**config.mk**
```make
export PLATFORM = asap7
export DESIGN_NAME = sub_n_parts
export DESIGN_NICKNAME = d
export VERILOG_FILES = /design/src/rtl/arith_pkg.sv /design/src/rtl/chunk_addsub.sv /design/src/rtl/sub_n_parts.sv
export SDC_FILE = /design/constraint.sdc
export NUM_CORES = 2
export LEC_CHECK = 0
export BUFFER_PORTS_ARGS = -buffer_cell BUFx2_ASAP7_75t_R
export CAP_MARGIN = 10
export CORE_MARGIN = 1.2
export CORE_UTILIZATION = 55
export CORNER = BC
export CTS_BUF_LIST = BUFx2_ASAP7_75t_R
export DETAILED_ROUTE_END_ITERATION = 10
export PLACE_DENSITY = 0.78
export REMOVE_ABC_BUFFERS = 1
export SYNTH_ARGS = -nofsm -noshare
export SYNTH_HDL_FRONTEND = slang
export SYNTH_SLANG_ARGS = --single-unit
```
**constraint.sdc**
```tcl
# times in ps, capacitances in fF
create_clock -name clk -period 1790 [get_ports clk]
set_clock_uncertainty 5 [all_clocks]
set_input_delay 179 -clock clk [delete_from_list [all_inputs] [get_ports clk]]
set_output_delay 179 -clock clk [all_outputs]
set_load 3 [all_outputs]
```
**src/rtl/arith_pkg.sv**
```systemverilog
// Shared FSM state type and chunk-width helper for the chunked subtractor.
// SUB_MOD_CORRECT_EN adds the FIX state used by the modular correction pass.
package arith_pkg;

`ifdef SUB_MOD_CORRECT_EN
   typedef enum logic [1:0] {IDLE, SUB, FIX} state_t;
`else
   typedef enum logic [0:0] {IDLE, SUB} state_t;
`endif

   function automatic int unsigned chunk_w(input int unsigned size, input int unsigned parts);
      return size / parts;
   endfunction

   localparam int unsigned DEFAULT_CHUNK_W = chunk_w(256, 4);

endpackage

```
**src/rtl/chunk_addsub.sv**
```systemverilog
// One chunk of a multi-cycle adder/subtractor with carry/borrow in and out.
// add_i=0: z = x - y - cin, cout = borrow; add_i=1: z = x + y + cin, cout = carry.
module chunk_addsub #(
   parameter int unsigned W = 64
) (
   input  logic         add_i,
   input  logic [W-1:0] x_i,
   input  logic [W-1:0] y_i,
   input  logic         cin_i,
   output logic [W-1:0] z_o,
   output logic         cout_o
);

   logic [W:0] acc;

   always_comb begin
      if (add_i) begin
         acc = {1'b0, x_i} + {1'b0, y_i} + (W+1)'(cin_i);
      end else begin
         // Negative differences land in [-2^W, -1], so bit W is the borrow.
         acc = {1'b0, x_i} - {1'b0, y_i} - (W+1)'(cin_i);
      end
   end

   assign z_o    = acc[W-1:0];
   assign cout_o = acc[W];

endmodule

```
**src/rtl/sub_n_parts.sv**
```systemverilog
// Multi-cycle SIZE-bit subtractor processing PARTS chunks, one per clock.
// Define SUB_MOD_CORRECT_EN for a constant-time add-back of MODULUS on borrow.
module sub_n_parts
   import arith_pkg::*;
#(
   parameter int unsigned   SIZE    = 256,
   parameter int unsigned   PARTS   = 4,
   parameter logic [SIZE-1:0] MODULUS = (SIZE'(1) << (SIZE-1)) - SIZE'(19)
) (
   input  logic            clk,
   input  logic            rst,
   input  logic            start,
   input  logic [SIZE-1:0] a,
   input  logic [SIZE-1:0] b,
   output logic [SIZE-1:0] result,
   output logic            borrow,
   output logic            done
);

   localparam int unsigned     CW   = chunk_w(SIZE, PARTS);
   localparam int unsigned     CNTW = (PARTS > 1) ? $clog2(PARTS) : 1;
   localparam logic [CNTW-1:0] LAST = CNTW'(PARTS - 1);

   state_t          state_q, state_d;
   logic [SIZE-1:0] a_q, a_d, b_q, b_d, res_q, res_d;
   logic [CNTW-1:0] cnt_q, cnt_d;
   logic            chain_q, chain_d;
   logic            borrow_q, borrow_d;

   logic [31:0]     base;
   logic            last;
   logic            add_mode;
   logic [CW-1:0]   op_x, op_y, op_z;
   logic            op_cout;

   assign base = 32'(cnt_q) * CW;
   assign last = (cnt_q == LAST);

   always_comb begin
      add_mode = 1'b0;
      op_x     = a_q[base +: CW];
      op_y     = b_q[base +: CW];
`ifdef SUB_MOD_CORRECT_EN
      // FIX adds MODULUS only when SUB borrowed; the pass always runs so timing is data-independent.
      if (state_q == FIX) begin
         add_mode = 1'b1;
         op_x     = res_q[base +: CW];
         op_y     = MODULUS[base +: CW] & {CW{borrow_q}};
      end
`endif
   end

`ifndef SUB_MOD_CORRECT_EN
   logic unused_modulus;
   assign unused_modulus = ^MODULUS;
`endif

   chunk_addsub #(.W(CW)) u_chunk (
      .add_i  (add_mode),
      .x_i    (op_x),
      .y_i    (op_y),
      .cin_i  (chain_q),
      .z_o    (op_z),
      .cout_o (op_cout)
   );

   always_ff @(posedge clk or posedge rst) begin
      if (rst) state_q <= IDLE;
      else     state_q <= state_d;
   end

   always_comb begin
      state_d = state_q;
      case (state_q)
         IDLE: if (start) state_d = SUB;
`ifdef SUB_MOD_CORRECT_EN
         SUB:  if (last) state_d = FIX;
         FIX:  if (last) state_d = IDLE;
`else
         SUB:  if (last) state_d = IDLE;
`endif
         default: state_d = IDLE;
      endcase
   end

   always_comb begin
      done     = (state_q == IDLE);
      a_d      = a_q;
      b_d      = b_q;
      res_d    = res_q;
      cnt_d    = cnt_q;
      chain_d  = chain_q;
      borrow_d = borrow_q;
      case (state_q)
         IDLE: begin
            if (start) begin
               a_d     = a;
               b_d     = b;
               cnt_d   = '0;
               chain_d = 1'b0;
            end
         end
         SUB: begin
            res_d[base +: CW] = op_z;
            chain_d           = op_cout;
            cnt_d             = cnt_q + 1'b1;
            if (last) begin
               borrow_d = op_cout;
               chain_d  = 1'b0;
               cnt_d    = '0;
            end
         end
`ifdef SUB_MOD_CORRECT_EN
         FIX: begin
            res_d[base +: CW] = op_z;
            chain_d           = op_cout;
            cnt_d             = cnt_q + 1'b1;
            if (last) begin
               chain_d = 1'b0;
               cnt_d   = '0;
            end
         end
`endif
         default: ;
      endcase
   end

   always_ff @(posedge clk or posedge rst) begin
      if (rst) begin
         a_q      <= '0;
         b_q      <= '0;
         res_q    <= '0;
         cnt_q    <= '0;
         chain_q  <= 1'b0;
         borrow_q <= 1'b0;
      end else begin
         a_q      <= a_d;
         b_q      <= b_d;
         res_q    <= res_d;
         cnt_q    <= cnt_d;
         chain_q  <= chain_d;
         borrow_q <= borrow_d;
      end
   end

   assign result = res_q;
   assign borrow = borrow_q;

endmodule

```
Yosys cells after proc, flatten, opt, wreduce, memory -nomap -nowiden
Index checks and enable logic that the tools add are counted.
- word-level logic and storage cells: 30
- memory bits (writable): 0
- register bits after elaboration: 773
- memories: 0
- output and inout bits: 258
- latch bits: 0
- ROM bits: 0
- bitwise operators: 1
- divide/modulo/power cells: 0
- reduce and logical (&&, ||, !) cells: 2
- magnitude comparators: 0
- multiply operators: 0
- add/subtract/negate cells: 4
- shifts and indexed selects: 4
- equality and inequality tests: 2
- mux-type cells: 10
- operators with widths (kind ; number):
    $shiftx A256 B9 Y64 ; 2
    $bwmux W256 ; 1
    $shift A64 B34 Y256 const A ; 1
    $shiftx A64 B34 Y256 ; 1
    $sub A64 B64 Y65 ; 1
    $sub A65 B1 Y65 ; 1
    $neg A8 Y34 ; 1
    $mux W1 ; 4
    $mux W2 ; 2
    $pmux W1 S2 ; 2
    $pmux W2 S2 ; 1
    $reduce_and A2 Y1 ; 2
    $add A2 B1 Y2 const B ; 1
    $eq A2 B2 Y1 const B ; 1
    $ne A2 B2 Y1 const B ; 1
    $not A1 Y1 ; 1

Longest topological paths before layout
- depth in word-level cells: 5
- mapped depth: 21

Cells and area by module
A second synthesis with hierarchy kept.
- cell total of the unflattened synthesis: 5434
- area total of the unflattened synthesis: 726.201 µm²
- modules (own cells, without submodules) (module ; area each (µm²) ; seq. area each (µm²) ; times used ; cells an instance):
    sub_n_parts ; 543.499 ; 293.029 ; 1 ; 3651
    chunk_addsub ; 182.702 ; 0.000 ; 1 ; 1783

Worst setup path after synthesis
No wires, ideal clock.
- kind: reg-to-reg
- start: reg cnt_q[0]
- end: reg res_q[158] (netlist: result[158])
- arrival time: 505.8 ps
- buffers on the path: 6
- data required time: 1770.3 ps
- setup time: 14.7 ps
- stages on the path, launching flop included: 22
- path slack: 1264.5 ps
- cell sequence: DFFASRHQNx1 > BUFx4f > BUFx3 > BUFx2 > BUFx2 > BUFx2 > BUFx2 > AND2x2 > AO21x1 > OR2x2 > OA21x2 > FAx1 > FAx1 > OAI21x1 > AO222x2 > AO211x2 > AO21x1 > AOI21x1 > AO221x1 > AO21x1 > XNOR2x2 > OA21x2
- cells in the longest elaborated chain, start to end: 5
- elaborated cells between the ends (all ways): 8
- classes of those cells: add/sub: 3; shift: 4; mux: 1
- ends and longest elaborated chain (element ; RTL line ; source):
    start: declaration ; sub_n_parts.sv:26 ; logic [CNTW-1:0] cnt_q, cnt_d;
    start signal: assignment ; sub_n_parts.sv:140 ; cnt_q <= cnt_d;
    $shiftx A256 B9 Y64, on equally long branches ; sub_n_parts.sv:41, sub_n_parts.sv:42 ;
    $sub A64 B64 Y65 ; chunk_addsub.sv:21 ; acc = {1'b0, x_i} - {1'b0, y_i} - (W+1)'(cin_i);
    $sub A65 B1 Y65 ; chunk_addsub.sv:21 ;
    $shiftx A64 B34 Y256 ; sub_n_parts.sv:104 ; res_d[base +: CW] = op_z;
    $bwmux W256 (*) ; sub_n_parts.sv:104 ;
    end signal: assignment ; sub_n_parts.sv:139 ; res_q <= res_d;
    end: declaration ; sub_n_parts.sv:25 ; logic [SIZE-1:0] a_q, a_d, b_q, b_d, res_q, res_d;
Mark *: on every way between the ends. The rest lies on a longest branch, timed or not.
A chain may end at the register's enable or synchronous reset.

Final worst setup path
- start: reg cnt_q[0]
- end: reg res_q[120] (netlist: result[120])
Same word-level chain as after synthesis.

==> out/metrics.csv <==
metric;value;unit
grt-busiest-layer;M2;
drv.max_cap_violation_count;0;
setup_violations;0;
root_buffer;BUFx2;
ys_async_sr_fraction;100;%
grt_max_degree;144;
grt_pass1_wl;28.3;mm
synth_ff_type;DFFASRHQNx1;
critPathMostFrequentCell;OA211x2;
synth.avg_cell_area;0.152;sq um
syn_inst;4816;
tightest_slew;386;ps
fmax;1.36;GHz
htree_num_levels;4;
hold_slack;42.4;ps
cts_tree;built;
ys_ff_latch;773;
ctsResizeCount;0;
synthTopCellsByArea;DFFASRHQNx1 40%, OA21x2 11%, NAND2x1 10%, AO211x2 9.9%, AOI211x1 4.6%;
gp_congestion;0.620;
ys_types;46;
rrSetupSlack;1057;ps
ys.warnings.count;1;
crit_arrival;814;ps
dieHeight;38.9;um
die_area;0.00151;sq mm
drc_errors;0;
max_stage_delay;88;ps
multiInputGateArea;400;sq um
finalWirelength;19.4;mm
die_x;38.9;um
core_area;0.00132;sq mm
rows;134;
clockBufferDepth;3;
grt-ovfl-total;0;
timing.final.hold_violations;0;
drt_iter0_markers;1519;
track_usage;14.9;%
path_max_fanout;92;
min_from;b_q[7]$_DFFE_PP0P_;
hpwlAfterDp;14.7;mm
ioPinCount;773;
maxSlewViolCount;87;
r2r-start;cnt_q[0]$_DFFE_PP0P_;
gr-usage-m3;27.4;%
ant_nets;0;
synth_top_area_cell;DFFASRHQNx1;
synth_top_area_share;40.0;%
via_per_inst;8.16;
layout-drive-gt1-share;44.8;%
worstPathCellList;INVx13 > BUFx16f > BUFx6f > BUFx3 > AOI211x1 > OA211x2 > OR5x1 > OA211x2 > OR3x1 > OR3x1 > OA211x2 > OA221x2 > OA21x2 > XOR2x2 > OA21x2;
violations;slew limit;
period_share;41.0;%
clock_latency;106;ps
status;finished, violations left;
cp-start-kind;register;
syn-cell-area;732;sq um
vias;54114;
grt_use_m2;35.6;%
grt_pass1_vias;46911;
cpMaxStageDelayCell;DFFASRHQNx1;
routedWlPerCell;2.93;um
initial_core_util;55.6;%
crit_path_end_kind;register;
cts_buffers;138;
place_area;811;sq um
critical_path_class;register to register;
ys_seq_area_share;40.0;%
hold_buffers;0;
min_path_type;register to register;
globalRoutem4Util;6.15;%
clock_sinks;773;
rsz0062_at_grt;false;
io_buffers;772;
critPathRequiredTime;1871;ps
drt_first_pass_iters;6;
cts_setup_buffers;0;
min_period;733;ps
layout_common_cells;956 x BUFx2, 871 x NAND2x1, 809 x OA21x2;
diodes;0;
seqCellArea;293;sq um
relSlewSlack;-20.5;%
fin_area;828;sq um
nets;6736;
area_growth;13.1;%
clkTransAtPathRegs;19;ps
nFillCells;6817;
setup.worst_path.start;cnt_q[0]$_DFFE_PP0P_;
layout_commonest_cell;BUFx2;
-- synth_stat cells, drive strengths merged, types with 19 or more instances --
| master | count |
|---|---|
| AND2 | 296 |
| AND3 | 47 |
| AND4 | 31 |
| AND5 | 21 |
| AO21 | 133 |
| AO211 | 310 |
| AO22 | 22 |
| AO221 | 20 |
| AOI21 | 40 |
| AOI211 | 194 |
| BUF | 323 |
| DFFASRHQN | 773 |
| INV | 317 |
| NAND2 | 872 |
| NOR2 | 37 |
| OA21 | 809 |
| OA211 | 169 |
| OAI21 | 45 |
| OR2 | 27 |
| OR3 | 74 |
| OR4 | 19 |
| XNOR2 | 121 |
-- layout make-up --
| cell class | count | area share, % |
|---|---|---|
| Tie cell | 773 | 4.09 |
| Inverter | 317 | 1.71 |
| Sequential cell | 773 | 35.4 |
| Timing Repair Buffer | 814 | 7.46 |
| Clock inverter | 33 | 0.254 |
| Multi-Input combinational cell | 3402 | 48.3 |
| Clock buffer | 184 | 1.62 |
| Tap cell | 336 | 1.18 |
-- sequential cells by signal, indices dropped and copies added (netlist names) --
register  cells
state_q       1
chain_q       1
cnt_q         2
result      256
b_q         256
a_q         256
borrow        1
-- per-stage QoR --
step / setup TNS (ps) / utilization, % / setup WS [ps] / instances
floorplan: -510775 / - / -998 / 5265
global placement: 0 / 61.6 / 1090 / 6411
detailed placement: 0 / 61.6 / 1096 / 6411
CTS: 0 / 62.8 / 1083 / 6628
global route: 0 / 62.9 / 1039 / 6632
finish: 0 / 62.9 / 1057 / 6632
-- worst paths after layout --
check	cells past startpoint	endpoint
max	15	result[120]$_DFFE_PP0P_
min	2	b_q[7]$_DFFE_PP0P_
max reg2reg	15	result[120]$_DFFE_PP0P_
min reg2reg	2	b_q[7]$_DFFE_PP0P_
max in group asynchronous	6	result[169]$_DFFE_PP0P_
min in group asynchronous	2	a_q[67]$_DFFE_PP0P_
-- critical path: cells and delay by family, from the launching register on --
kind / cells / cell delay [ps]
AOI/OAI and AO/OA: 7 / 220
buffers and inverters: 4 / 173
DFF: 1 / 88
and+or+nand+nor: 3 / 85
xor gates and xnor gates: 1 / 27
-- cell families (layout without fill, tap and decap cells) --
family	count (synthesis)	after routing	share of synthesized area (%)
AOI/OAI and AO/OA	1807	1807	33.7
and+or+nand+nor	1457	1457	17.8
DFF	773	773	40.0
buffers and inverters	640	1348	5.35
xor gates and xnor gates	130	130	2.85
adders and majority gates	8	8	0.163
other	1	773	0.00598
-- per-layer routing --
layer,wire length (um),vias up
M6,5,0
M3,8760,4433
M7,0,-
M1,-,18898
M4,3020,729
M5,982,9
M2,6670,30045
Power is left out: the tool's default activity adds up to more than one toggle a clock period on the data nets, which glitch-free logic cannot reach.
